**config.mk**
```make
export PLATFORM = ihp-sg13g2
export DESIGN_NAME = instr_fetch_flat
export DESIGN_NICKNAME = d
export VERILOG_FILES = /design/src/rtl/instr_fetch_if.sv /design/src/rtl/instr_fetch.sv /design/src/flat_wrapper.sv
export SDC_FILE = /design/constraint.sdc
export NUM_CORES = 1
export LEC_CHECK = 0
export BUFFER_PORTS_ARGS = -buffer_cell sg13g2_buf_2
export CAP_MARGIN = 20
export CELL_PAD_IN_SITES_DETAIL_PLACEMENT = 0
export CELL_PAD_IN_SITES_GLOBAL_PLACEMENT = 1
export CORE_MARGIN = 20
export CORE_UTILIZATION = 49
export DETAILED_ROUTE_END_ITERATION = 12
export MAX_ROUTING_LAYER = Metal4
export PLACE_DENSITY = 0.88
export SETUP_SLACK_MARGIN = 0.05
export SYNTH_ARGS = -nofsm -noshare
export SYNTH_HDL_FRONTEND = slang
export SYNTH_SLANG_ARGS = --single-unit
```
**constraint.sdc**
```tcl
create_clock -name clk -period 2.65 [get_ports clk]
set_input_delay 0.53 -clock clk [delete_from_list [all_inputs] [get_ports clk]]
set_output_delay 0.53 -clock clk [all_outputs]
set_load 0.01 [all_outputs]
```
**src/rtl/instr_fetch_if.sv**
```systemverilog
// Fetch bundle: consumer handshake toward control plus the synchronous instruction-array port.
// master = fetch unit side, slave = control/array side.
interface instr_fetch_if;
   logic        rom_rd;
   logic [15:0] ROM_data;
   logic        rom_valid;
   logic [11:0] pc_out;
   logic        redirect;
   logic [11:0] redirect_pc;
   logic        imem_en;
   logic [11:0] imem_addr;
   logic [15:0] imem_rdata;

   modport master (
      input  rom_rd, redirect, redirect_pc, imem_rdata,
      output ROM_data, rom_valid, pc_out, imem_en, imem_addr
   );

   modport slave (
      output rom_rd, redirect, redirect_pc, imem_rdata,
      input  ROM_data, rom_valid, pc_out, imem_en, imem_addr
   );
endinterface

```
**src/rtl/instr_fetch.sv**
```systemverilog
// Instruction prefetcher: 2-entry {instr, pc} buffer fed from a 1-cycle-latency array.
// Optional IFETCH_PERF_EN adds fetch_cnt/flush_cnt performance counters.
//
// state | meaning
// BOOT  | first cycle after reset, no fetch issued
// RUN   | normal prefetch, responses pushed into buffer
// REDIR | cycle after a redirect; the response arriving now is stale and dropped
module instr_fetch (
   input  logic          clk,
   input  logic          rst,
`ifdef IFETCH_PERF_EN
   output logic [15:0]   fetch_cnt,
   output logic [15:0]   flush_cnt,
`endif
   instr_fetch_if.master bus
);
   typedef enum logic [1:0] {BOOT = 2'd0, RUN = 2'd1, REDIR = 2'd2} state_t;

   state_t      state;
   logic [1:0]  count;
   logic        inflight;
   logic [11:0] fetch_pc;
   logic [11:0] issue_pc;
   logic [15:0] instr_q [2];
   logic [11:0] pc_q [2];
   logic        head_valid;
   logic        pop;
   logic        push;
   logic        fetch_go;
   logic [2:0]  occupancy;

   // Occupancy counts in-flight reads, so a read is only issued when its slot is guaranteed.
   always_comb begin
      head_valid = ~rst & (count != 2'd0);
      pop        = bus.rom_rd & head_valid & ~bus.redirect;
      push       = inflight & (state != REDIR);
      occupancy  = {1'b0, count} + {2'b00, inflight} - {2'b00, pop};
      fetch_go   = ~rst & (state != BOOT) & (occupancy < 3'd2);
   end

   assign bus.rom_valid = head_valid;
   assign bus.ROM_data  = head_valid ? instr_q[0] : 16'h0000;
   assign bus.pc_out    = head_valid ? pc_q[0] : 12'h000;
   assign bus.imem_en   = fetch_go;
   assign bus.imem_addr = fetch_pc;

   always_ff @(posedge clk) begin
      if (rst) begin
         state    <= BOOT;
         count    <= 2'd0;
         inflight <= 1'b0;
         fetch_pc <= 12'h000;
         issue_pc <= 12'h000;
      end else begin
         inflight <= fetch_go;
         if (fetch_go)
            issue_pc <= fetch_pc;
         if (bus.redirect) begin
            state    <= REDIR;
            count    <= 2'd0;
            fetch_pc <= bus.redirect_pc;
         end else begin
            state <= RUN;
            if (fetch_go)
               fetch_pc <= fetch_pc + 12'd1;
            case ({push, pop})
               2'b10: begin
                  instr_q[count[0]] <= bus.imem_rdata;
                  pc_q[count[0]]    <= issue_pc;
                  count             <= count + 2'd1;
               end
               2'b01: begin
                  instr_q[0] <= instr_q[1];
                  pc_q[0]    <= pc_q[1];
                  count      <= count - 2'd1;
               end
               2'b11: begin
                  if (count == 2'd1) begin
                     instr_q[0] <= bus.imem_rdata;
                     pc_q[0]    <= issue_pc;
                  end else begin
                     instr_q[0] <= instr_q[1];
                     pc_q[0]    <= pc_q[1];
                     instr_q[1] <= bus.imem_rdata;
                     pc_q[1]    <= issue_pc;
                  end
               end
               default: ;
            endcase
         end
      end
   end

`ifdef IFETCH_PERF_EN
   always_ff @(posedge clk) begin
      if (rst) begin
         fetch_cnt <= 16'h0000;
         flush_cnt <= 16'h0000;
      end else begin
         if (pop)
            fetch_cnt <= fetch_cnt + 16'd1;
         if (bus.redirect)
            flush_cnt <= flush_cnt + 16'd1;
      end
   end
`endif
endmodule

```
**src/flat_wrapper.sv**
```systemverilog
// flat-port wrapper written by rule: the top's interface ports become plain ports
module instr_fetch_flat 
  (clk, rst, bus_rom_rd, bus_redirect, bus_redirect_pc, bus_imem_rdata, bus_ROM_data, bus_rom_valid, bus_pc_out, bus_imem_en, bus_imem_addr);
  instr_fetch_if bus_i ();
  input  logic clk;
  input  logic rst;
  input wire logic [$bits(bus_i.rom_rd)-1:0] bus_rom_rd;
  input wire logic [$bits(bus_i.redirect)-1:0] bus_redirect;
  input wire logic [$bits(bus_i.redirect_pc)-1:0] bus_redirect_pc;
  input wire logic [$bits(bus_i.imem_rdata)-1:0] bus_imem_rdata;
  output wire logic [$bits(bus_i.ROM_data)-1:0] bus_ROM_data;
  output wire logic [$bits(bus_i.rom_valid)-1:0] bus_rom_valid;
  output wire logic [$bits(bus_i.pc_out)-1:0] bus_pc_out;
  output wire logic [$bits(bus_i.imem_en)-1:0] bus_imem_en;
  output wire logic [$bits(bus_i.imem_addr)-1:0] bus_imem_addr;
  assign bus_i.rom_rd = bus_rom_rd;
  assign bus_i.redirect = bus_redirect;
  assign bus_i.redirect_pc = bus_redirect_pc;
  assign bus_i.imem_rdata = bus_imem_rdata;
  assign bus_ROM_data = bus_i.ROM_data;
  assign bus_rom_valid = bus_i.rom_valid;
  assign bus_pc_out = bus_i.pc_out;
  assign bus_imem_en = bus_i.imem_en;
  assign bus_imem_addr = bus_i.imem_addr;
  instr_fetch u_core (.clk(clk), .rst(rst), .bus(bus_i));
endmodule
```
# Word level (Yosys, flattened, before mapping)
# Memories as Yosys holds them, arrays and structs flattened.
# Cells that the tools add are included.
[totals]
ff_bits = 29
mem_bits_rw = 56
in_bits = 32
output_inout_bits = 42
wordCells = 71
n_memories = 2
[classes]
add_sub_neg = 5
magnitude_cmp = 1
eq_ne = 5
n_mux = 34
bitwise = 12
reduce_logical = 7
[mem_list]
columns = ["name", "words", "word_bits", "read_ports", "rd_clocked_by_memory_dff", "wr", "line", "rtl"]
rows = [
  ["u_core.instr_q", 2, 16, 2, 0, 2, "instr_fetch.sv:24", "logic [15:0] instr_q [2];"],
  ["u_core.pc_q", 2, 12, 2, 0, 2, "instr_fetch.sv:25", "logic [11:0] pc_q [2];"],
]
[op_table]
columns = ["operator", "count"]
rows = [
  ["$mux 12", 6],
  ["$mux 16", 4],
  ["$mux 1", 22],
  ["$reduce_or 16->1", 1],
  ["$add 12x1->12 const B", 1],
  ["$reduce_or 12->1", 1],
  ["$reduce_bool 2->1", 4],
  ["$and 1x1->1", 6],
  ["$eq 2x1->1 const B", 2],
  ["$eq 2x2->1 const B", 2],
  ["$or 1x1->1", 4],
  ["$pmux 2 s2", 1],
  ["$add 2x1->3", 1],
  ["$lt 3x2->1 const B", 1],
  ["$sub 3x1->3", 1],
  ["$add 2x1->2 const B", 1],
  ["$mux 2", 1],
  ["$ne 2x2->1 const B", 1],
  ["$not 1->1", 2],
  ["$reduce_or 2->1", 1],
  ["$sub 2x1->2 const B", 1],
]

# Logic depth before layout (Yosys ltp)
# Gate-level depths: netlist of run 1.
[logic_depth]
word_depth = 13
ltp_mapped = 9
depth_no_buf = 8

# Least setup slack after synthesis of run 1
# No wires, ideal clock.
[synth_path]
kind = "input to output"
from = "in rst"
to = "out bus_imem_en"
arrival_time_ps = 1173
required_ps = 2120
path_slack_ps = 947
path_stages = 7
n_path_buf = 1
path_cell_list = "inv_4 > nand2_2 > inv_4 > a21oi_2 > or3_1 > inv_2 > buf_2"
[synth_via]
elab_chain_len = 7
elab_cells_between_ends = 8
[synth_lines]
columns = ["element", "line", "rtl"]
rows = [
  ["start, declared", "flat_wrapper.sv:6", "input logic rst;"],
  ["$not 1->1 (*)", "instr_fetch.sv:34, instr_fetch.sv:38", ""],
  ["$and 1x1->1", "instr_fetch.sv:34", "head_valid = ~rst & (count != 2'd0);"],
  ["$and 1x1->1 (2 in series)", "instr_fetch.sv:35", "pop = bus.rom_rd & head_valid & ~bus.redirect;"],
  ["$sub 3x1->3", "instr_fetch.sv:37", "occupancy = {1'b0, count} + {2'b00, inflight} - {2'b00, pop};"],
  ["$lt 3x2->1", "instr_fetch.sv:38", "fetch_go = ~rst & (state != BOOT) & (occupancy < 3'd2);"],
  ["$and 1x1->1 (*)", "instr_fetch.sv:38", ""],
  ["end, declared", "flat_wrapper.sv:14", "output wire logic [$bits(bus_i.imem_en)-1:0] bus_imem_en;"],
]
# Every way passes the cells marked *; elsewhere a longest branch is shown, timed or not.

# Worst setup path in the final report of run 1
[layout_path]
from = "reg u_core.count[1]"
to = "out bus_pc_out[3]"
[layout_via]
elab_chain_len = 3
[layout_lines]
columns = ["element", "line", "rtl"]
rows = [
  ["start, declared", "instr_fetch.sv:20", "logic [1:0] count;"],
  ["start signal, assigned", "instr_fetch.sv:70", "count <= count + 2'd1;"],
  ["start signal, assigned", "instr_fetch.sv:75", "count <= count - 2'd1;"],
  ["$reduce_bool 2->1", "instr_fetch.sv:34", ""],
  ["$and 1x1->1", "instr_fetch.sv:34", ""],
  ["$mux 12", "instr_fetch.sv:43", "assign bus.pc_out = head_valid ? pc_q[0] : 12'h000;"],
  ["end, declared", "flat_wrapper.sv:13", "output wire logic [$bits(bus_i.pc_out)-1:0] bus_pc_out;"],
]
# Every way passes these cells.

==> flow_summary.ini, run 1 <==
[route]
drc = 0
drt_first_pass_iters = 4
avgRoutedWirePerCell_um = 22.6
drt_iter0_markers = 100
antenna_left = 0
vias = 2780
wl_mm = 12.3
routed_via_density = 5.12

[die]
ios = 74
die_w_um = 163
start_util = 0.518
die-area_mm2 = 0.0267
core_mm2 = 0.0144
row_count = 31
die_h_um = 163
taps = 0

[critical_path]
reg2regPathDepth = 6
r2r_setup_slack_ns = 1.13
start_kind = flop
crit_start = u_core.count[1]
crit_path_frequent_cell = buf_2
r2r_start = u_core.count[0]
slowest_delay_ns = 0.35
reg2reg_to = u_core.instr_q[0][7]
crit_fanout = 8
critPathArrivalTime_ns = 1.61
slowest_stage = a21oi_1
critPathKind = reg2out
crit_required_ns = 2.12
cp-endpoint = bus_pc_out[3]
cp-end-kind = output pin
cp_cell_sequence = inv_1 > a21oi_1 > buf_2 > buf_1 > and2_1 > buf_2

[logic_synthesis]
yosysSeqAreaShare = 0.559
synth_top_area_share = 0.559
syn_area_mm2 = 0.00745
synth_simple_gate_area_frac = 0.130
synth.area.mux_share = 0.207
syn_area_per_cell_um2 = 21.1
synth-compound-area-share = 0.0555
synth_flop_cell = dfrbpq_1
ys_ff_latch = 85
yosysTopAreaCell = dfrbpq_1
yosys_warnings = 1
synth-xor-area-share = 0.0175
synth_comb_area_leader = multiplexers
synth.area.top_cells = dfrbpq_1, mux2_1, and2_1, o21ai_1, nand2_1
syn-instance-count = 353
synth_cell_type_count = 30

[cts]
clock-root-buffer = buf_4
cts_resized = 0
cts_max_path_buffers = 2
hold_buffers = 0
cts_made_buffers = 17
clkSinkCount = 85
clkLatencyLatePin_ns = 0.33
cts.htree.levels = 4
cts_tree = built
clk_pin_slew_ns = 0.03
cts_setup_buffers = 0

[placed_design]
place_ws_ns = 0.549
globalplace.congestion = 0.615
post_dp_cell_area_mm2 = 0.00874
hpwl_mm = 9.60
place_inst = 515
port_buffers = 73

[pwr]
ir_drop_mv = 6.99
power.density_mw_per_mm2 = 317
p_leak_uw = 0.378

[grt]
grt_util_metal3 = 0.0990
grt_overflow = 0
grt_pass1_wl_mm = 19.6
gr-usage-metal4 = 0
grt_util_all_layers = 0.0904
grt_max_degree = 17
antenna_found_initial = 0
grt.busiest_layer = Metal2
grt_use_metal2 = 0.170
grt_pass1_vias = 3038

[sta]
max_clock_freq_ghz = 0.468
whs_ns = 0.310
finalSetupViolCount = 0
relSlewSlack = 0.810
min_period_ns = 2.14
min_period_over_period = 0.806
drv_fanout = 1
finClkSkew_ns = 0.00318
rsz0062_at_grt = false
fin_ws_ns = 0.514
finalHoldViolations = 0
worstMarginPinSlew_ns = 0.477
final_max_slew_viol_count = 0
fin_setup_tns_ns = 0

[layout]
antenna_cells = 0
nNetsFinal = 566
area_growth_pct = 23.3
final_area_mm2 = 0.00919
final_cells = 543
final_cell_mix = mux2_1, dfrbpq_1, tiehi, buf_2, and2_1
drive_above_1_share = 0.188

[flow_run]
cap_violations = 0

[worst_hold_path]
hold_class = reg2reg

[status]
violations = fanout limit
status = finished, violations left
metrics by stage:
step                      total power (uW)   util
after floorplan                       2070      -
after global placement                2130  0.607
after detailed placement              2140  0.607
after CTS                             2940  0.638
after global routing                  3020  0.638
final                                 2920  0.638
report_power, final:
group	switching, uW	total [uW]	internal, uW
Combinational	74.9	174	98.8
Clock	329	797	468
Sequential	50.0	1940	1890
Total	454	2920	2460
routing by layer:
metal	wire length, um	up-vias	part of all wire
Metal1	-	1580	-
Metal2	7090	1190	0.58
Metal5	0	-	0
Metal4	47	0	0.0038
Metal3	5130	10	0.42
layout make-up:
type	count	area, um2
tie cells	85	617
flip-flops and latches	85	4160
clock inverters	11	59.9
repair buffers	97	838
multi-input cells	240	3060
fillers	726	5210
clock buffers	17	392
inverters	8	61.7
cells by family after synthesis:
family,after synthesis
AOI/OAI and AO/OA,44
and+or+nand+nor,102
muxes,85
buffers and inverters,27
DFF,85
xor gates and xnor gates,9
other,1
synth_stat cells, types with 5 or more instances:
library cell / number
dfrbpq_1: 85
xnor2_1: 8
nor2_1: 8
and4_1: 5
buf_2: 7
mux2_1: 85
nor4_1: 6
and2_1: 32
nand2_1: 27
buf_1: 10
o21ai_1: 25
a21oi_1: 16
worst max-delay path: cells and delay by family, from the launching register on:
| kind | cells | cell delay [ns] |
|---|---|---|
| compound gates | 1 | 0.35 |
| buf+inv | 4 | 0.56 |
| flops | 1 | 0.24 |
| simple gates | 1 | 0.11 |
state kept, by name, indices dropped and copies added, names as in the netlist:
register	count
u_core.inflight	1
u_core.instr_q	32
u_core.issue_pc	12
u_core.count	2
u_core.bus.imem_addr	12
u_core.pc_q	24
u_core.state	2
worst min path at each step:
| stage | from | to | cells past startpoint |
|---|---|---|---|
| final | u_core.issue_pc[4] | u_core.issue_pc[4] | 2 |
| after global routing | u_core.instr_q[0][0] | u_core.instr_q[0][0] | 1 |
| after detailed placement | u_core.issue_pc[4] | u_core.issue_pc[4] | 2 |
| after CTS | u_core.issue_pc[4] | u_core.issue_pc[4] | 2 |
| after floorplan | u_core.issue_pc[10] | u_core.issue_pc[10] | 2 |
| after global placement | u_core.issue_pc[8] | u_core.issue_pc[8] | 2 |
No activity file was read; power rests on OpenSTA's default activity.
==> inputs of run 2 (changes only) <==
--- a/config.mk
+++ b/config.mk
@@ -10,10 +10,10 @@
 export CELL_PAD_IN_SITES_DETAIL_PLACEMENT = 0
 export CELL_PAD_IN_SITES_GLOBAL_PLACEMENT = 1
 export CORE_MARGIN = 20
-export CORE_UTILIZATION = 49
+export CORE_UTILIZATION = 42
 export DETAILED_ROUTE_END_ITERATION = 12
 export MAX_ROUTING_LAYER = Metal4
-export PLACE_DENSITY = 0.88
+export PLACE_DENSITY = 0.81
 export SETUP_SLACK_MARGIN = 0.05
 export SYNTH_ARGS = -nofsm -noshare
 export SYNTH_HDL_FRONTEND = slang
==> constraint.sdc (replaced) <==
create_clock -name clk -period 1.7 [get_ports clk]
set_input_delay 0.34 -clock clk [delete_from_list [all_inputs] [get_ports clk]]
set_output_delay 0.34 -clock clk [all_outputs]
set_load 0.01 [all_outputs]
==> flow_summary.ini, run 2 (synthesis results as in run 1) <==
[worst_hold_path]
hold_class = in2reg
hold_start = bus_redirect_pc[10]

[critical_path]
slowest_stage = dfrbpq_2
r2r_start = u_core.bus.imem_addr[3]
start_kind = flop
critPathArrivalTime_ns = 1.15
crit_start = u_core.count[1]
crit_required_ns = 1.36
crit_fanout = 8
crit_buf_inv = 4
slowest_delay_ns = 0.22
critPathTopFamily = buffers and inverters
critPathKind = reg2out
crit_path_frequent_cell = buf_2
cp_cell_sequence = inv_2 > a21oi_1 > buf_4 > buf_2 > and2_1 > buf_2
cp-end-kind = output pin

[sta]
min_period_over_period = 0.877
fin_setup_tns_ns = 0
worstMarginPinSlew_ns = 0.321
finClkSkew_ns = 0.00231
min_period_ns = 1.49
finalHoldViolations = 0
finalSetupViolCount = 0
max_clock_freq_ghz = 0.671
relSlewSlack = 0.872
final_max_slew_viol_count = 0
rsz0062_at_grt = false
whs_ns = 0.179
drv_fanout = 1

[die]
die-area_mm2 = 0.0300
core_mm2 = 0.0171
ios = 74
row_count = 34
start_util = 0.436
die_h_um = 173
die_w_um = 173
taps = 0

[layout]
fin_util = 0.545
nFillCells = 942
largest-register = u_core.instr_q
top_regs = u_core.instr_q (32), u_core.pc_q (24)
area_growth_pct = 25.0
largest_reg_flops = 32
nNetsFinal = 577
antenna_cells = 0
final_area_mm2 = 0.00931
drive_above_1_share = 0.209
final_cell_mix = mux2_1, tiehi, buf_2, dfrbpq_1, and2_1

[pwr]
sequentialPowerShare = 0.666
ir_drop_mv = 3.96
switching_share = 0.156
clock_power_share = 0.274
p_comb_frac = 0.060
power.density_mw_per_mm2 = 489
p_leak_uw = 0.538
p_int_uw = 3840
p_switching_uw = 712

[placed_design]
port_buffers = 73
hpwl_mm = 9.69
globalplace.congestion = 0.614
post_dp_cell_area_mm2 = 0.00885

[route]
antenna_left = 0
vias = 2873
wl_mm = 12.5
drc = 0
routed_via_density = 5.19
drt_first_pass_iters = 4
drt_iter0_markers = 70
avgRoutedWirePerCell_um = 22.5

[cts]
cts_made_buffers = 17
cts_tree = built
clkLatencyLatePin_ns = 0.33
cts_setup_buffers = 0
cts.htree.levels = 4
clock-root-buffer = buf_4
cts_max_path_buffers = 2
clk_pin_slew_ns = 0.03
clkSinkCount = 85

[status]
violations = fanout limit
status = finished, violations left

[grt]
grt_max_degree = 17
grt_pass1_wl_mm = 20.3
antenna_found_initial = 0
grt_pass1_vias = 3106
grt_util_all_layers = 0.0817
grt_overflow = 0

[flow_run]
cap_violations = 0
## run 2: changes by cell type in the layout (fill, tap and decap cells not counted)
cell      delta
inv_1        -1
dfrbpq_2     +2
buf_2        +9
buf_8        +1
inv_2        +1
dfrbpq_1     -2
buf_4        +1
## run 2: power groups by stage
stage          clock (uW)  combinational (uW)  sequential [uW]
2_1_floorplan           0                 191             3040
3_3_place_gp            0                 267             3060
3_5_place_dp            0                 272             3070
4_1_cts              1280                 275             3040
5_1_grt              1360                 308             3050
6_report             1250                 274             3030
## run 2: worst paths after layout
kind | end | slack (ns) | cells after the start
setup reg to reg | u_core.bus.imem_addr[11] | 0.40 | 5
hold reg to reg | u_core.issue_pc[3] | 0.31 | 2
setup / recovery | bus_ROM_data[4] | 0.21 | 6
hold / removal | u_core.bus.imem_addr[10] | 0.18 | 3
## run 2: worst min-delay path, delay by kind of cell
family	cells	cell delay [ns]
buffers and inverters	1	0.06
AOI/OAI and AO/OA	1	0.04
and+or+nand+nor	1	0.03
## run 2: through the flow
| step | cells | setup WS, ns | power, uW |
|---|---|---|---|
| final | 554 | 0.210 | 4550 |
| after global routing | 554 | 0.0504 | 4720 |
| after CTS | 554 | 0.0935 | 4590 |
| after detailed placement | 526 | 0.118 | 3340 |
| after global placement | 526 | 0.176 | 3330 |
| after floorplan | 437 | 0.377 | 3230 |
## run 2: per-layer routing
| layer | global-route usage | wire length [um] |
|---|---|---|
| Metal5 | - | 0 |
| Metal4 | 0 | 139 |
| Metal3 | 0.0891 | 5120 |
| Metal2 | 0.154 | 7200 |
## run 2: layout make-up
class | count | area (um2) | area share
flip-flops and latches | 85 | 4170 | 0.447
multi-input cells | 240 | 3060 | 0.328
repair buffers | 108 | 958 | 0.103
tie cells | 85 | 617 | 0.0662
clock buffers | 17 | 392 | 0.0421
inverters | 8 | 63.5 | 0.00682
clock inverters | 11 | 59.9 | 0.00643
## run 2: what timing repair did
action	4_1_cts	5_1_grt
gates cloned	0	0
endpoints found under the hold margin	0	0
hold buffers	0	0
resized for setup	4	3
setup endpoints to repair	22	26
==> inputs of run 3 (changes only) <==
--- a/config.mk
+++ b/config.mk
@@ -7,10 +7,10 @@
 export LEC_CHECK = 0
 export BUFFER_PORTS_ARGS = -buffer_cell sg13g2_buf_2
 export CAP_MARGIN = 20
-export CELL_PAD_IN_SITES_DETAIL_PLACEMENT = 0
-export CELL_PAD_IN_SITES_GLOBAL_PLACEMENT = 1
+export CELL_PAD_IN_SITES_DETAIL_PLACEMENT = 2
+export CELL_PAD_IN_SITES_GLOBAL_PLACEMENT = 2
 export CORE_MARGIN = 20
-export CORE_UTILIZATION = 42
+export CORE_UTILIZATION = 36
 export DETAILED_ROUTE_END_ITERATION = 12
 export MAX_ROUTING_LAYER = Metal4
 export PLACE_DENSITY = 0.81
==> flow_summary.ini, run 3 (synthesis results as in run 1) <==
[critical_path]
slowest_stage = dfrbpq_1
crit_path_frequent_cell = buf_2
crit_fanout = 8
cp-end-kind = output pin
critPathArrivalTime_ns = 1.16
cp_cell_sequence = inv_2 > a21oi_1 > buf_4 > buf_2 > and2_1 > buf_2
slowest_delay_ns = 0.25
r2r_start = u_core.state[0]
crit_required_ns = 1.36
critPathKind = reg2out
start_kind = flop
crit_start = u_core.count[0]

[placed_design]
hpwl_mm = 11.4
port_buffers = 73
place_ws_ns = 0.144
globalplace.congestion = 0.586

[grt]
grt_max_degree = 17
antenna_found_initial = 0
grt_overflow = 0
grt_pass1_wl_mm = 23.3
grt_pass1_vias = 3419
grt_util_all_layers = 0.0848

[sta]
fin_ws_ns = 0.203
rsz0062_at_grt = false
relSlewSlack = 0.787
finClkSkew_ns = 0.00438
min_period_over_period = 0.881
worstMarginPinSlew_ns = 0.534
final_max_slew_viol_count = 0
whs_ns = 0.215
fin_setup_tns_ns = 0
min_period_ns = 1.50
finalSetupViolCount = 0
max_clock_freq_ghz = 0.668
finalHoldViolations = 0
drv_fanout = 1

[route]
antenna_left = 0
metal2_length_mm = 8.81
routed_via_density = 5.29
drt_first_pass_iters = 4
wl_mm = 14.5
drt_iter0_markers = 124
vias = 2917
highest_layer = Metal4
wl_metal3_mm = 5.59
metal4WireLength_um = 147
drc = 0
avgRoutedWirePerCell_um = 26.4

[die]
row_count = 37
taps = 0
die_w_um = 184
ios = 74
start_util = 0.371
core_mm2 = 0.0201
die-area_mm2 = 0.0338
die_h_um = 184

[layout]
antenna_cells = 0
largest_reg_flops = 32
final_cell_mix = mux2_1, tiehi, dfrbpq_1, buf_2, and2_1
nNetsFinal = 574
drive_above_1_share = 0.207
top_regs = u_core.instr_q (32), u_core.pc_q (24)
largest-register = u_core.instr_q
area_growth_pct = 30.2

[worst_hold_path]
hold_start = bus_redirect_pc[10]
hold_class = in2reg

[status]
violations = fanout limit
status = finished, violations left

[cts]
cts_setup_buffers = 0
cts_max_path_buffers = 2
clkLatencyLatePin_ns = 0.29
hold_buffers = 0
cts_tree = built
cts.htree.levels = 4
clock-root-buffer = buf_8
clk_pin_slew_ns = 0.03
clkSinkCount = 85
cts_made_buffers = 17

[pwr]
p_comb_frac = 0.053
p_int_uw = 4540
sequentialPowerShare = 0.563
clock_power_share = 0.384
switching_share = 0.158
total_power_uw = 5400
ir_drop_mv = 4.48
p_leak_uw = 0.696
p_switching_uw = 853
power.density_mw_per_mm2 = 556

[flow_run]
cap_violations = 0
[run 3: cell types whose count changed in the layout (fill, tap and decap cells not counted), sizes merged]
cell	before	now
buf	125	122
[run 3: routing by layer]
layer,GRT usage,vias to the layer above
Metal2,0.168,1296
Metal1,-,1604
Metal4,0,0
Metal5,-,-
Metal3,0.0862,17
[run 3: path summary, 6_finish.rpt]
check,endpoint,slack [ns],cells after the start
max,bus_pc_out[0],0.20,6
min,u_core.bus.imem_addr[10],0.21,3
max reg2reg,u_core.instr_q[0][13],0.29,6
min reg2reg,u_core.issue_pc[6],0.31,2
[run 3: per-stage QoR]
| stage | cell area (um2) | std cells | util |
|---|---|---|---|
| 4_1_cts | 9690 | 551 | 0.483 |
| 3_5_place_dp | 8880 | 523 | 0.442 |
| 5_1_grt | 9700 | 551 | 0.483 |
| 3_3_place_gp | 8880 | 523 | 0.442 |
| 2_1_floorplan | 8060 | 437 | - |
| 6_report | 9700 | 551 | 0.483 |
[run 3: area by class of cell]
cell class                      instances  area, um2
Tie cell                               85        617
Clock buffer                           17        749
Multi-Input combinational cell        240       3060
Timing Repair Buffer                  105        991
Sequential cell                        85       4170
Clock inverter                         11       59.9
Fill cell                            1255      10400
Inverter                                8       65.3
[run 3: what timing repair did]
| action | in CTS | in global routing |
|---|---|---|
| gates cloned | 0 | 0 |
| gates resized for setup | 3 | 4 |
| setup endpoints to repair | 20 | 24 |
| hold endpoints to repair | 0 | 0 |
[run 3: power groups by stage]
stage,logic [uW],registers [uW],clock network (uW)
after floorplan,191,3040,0
after global placement,270,3060,0
after detailed placement,283,3070,0
after CTS,287,3050,2110
after global routing,322,3060,2190
final,286,3040,2070
[run 3: critical path: cells and delay by family (launching register included)]
| family | cells | cell delay, ns |
|---|---|---|
| buf+inv | 4 | 0.42 |
| flops | 1 | 0.25 |
| simple gates | 1 | 0.11 |
| compound gates | 1 | 0.09 |
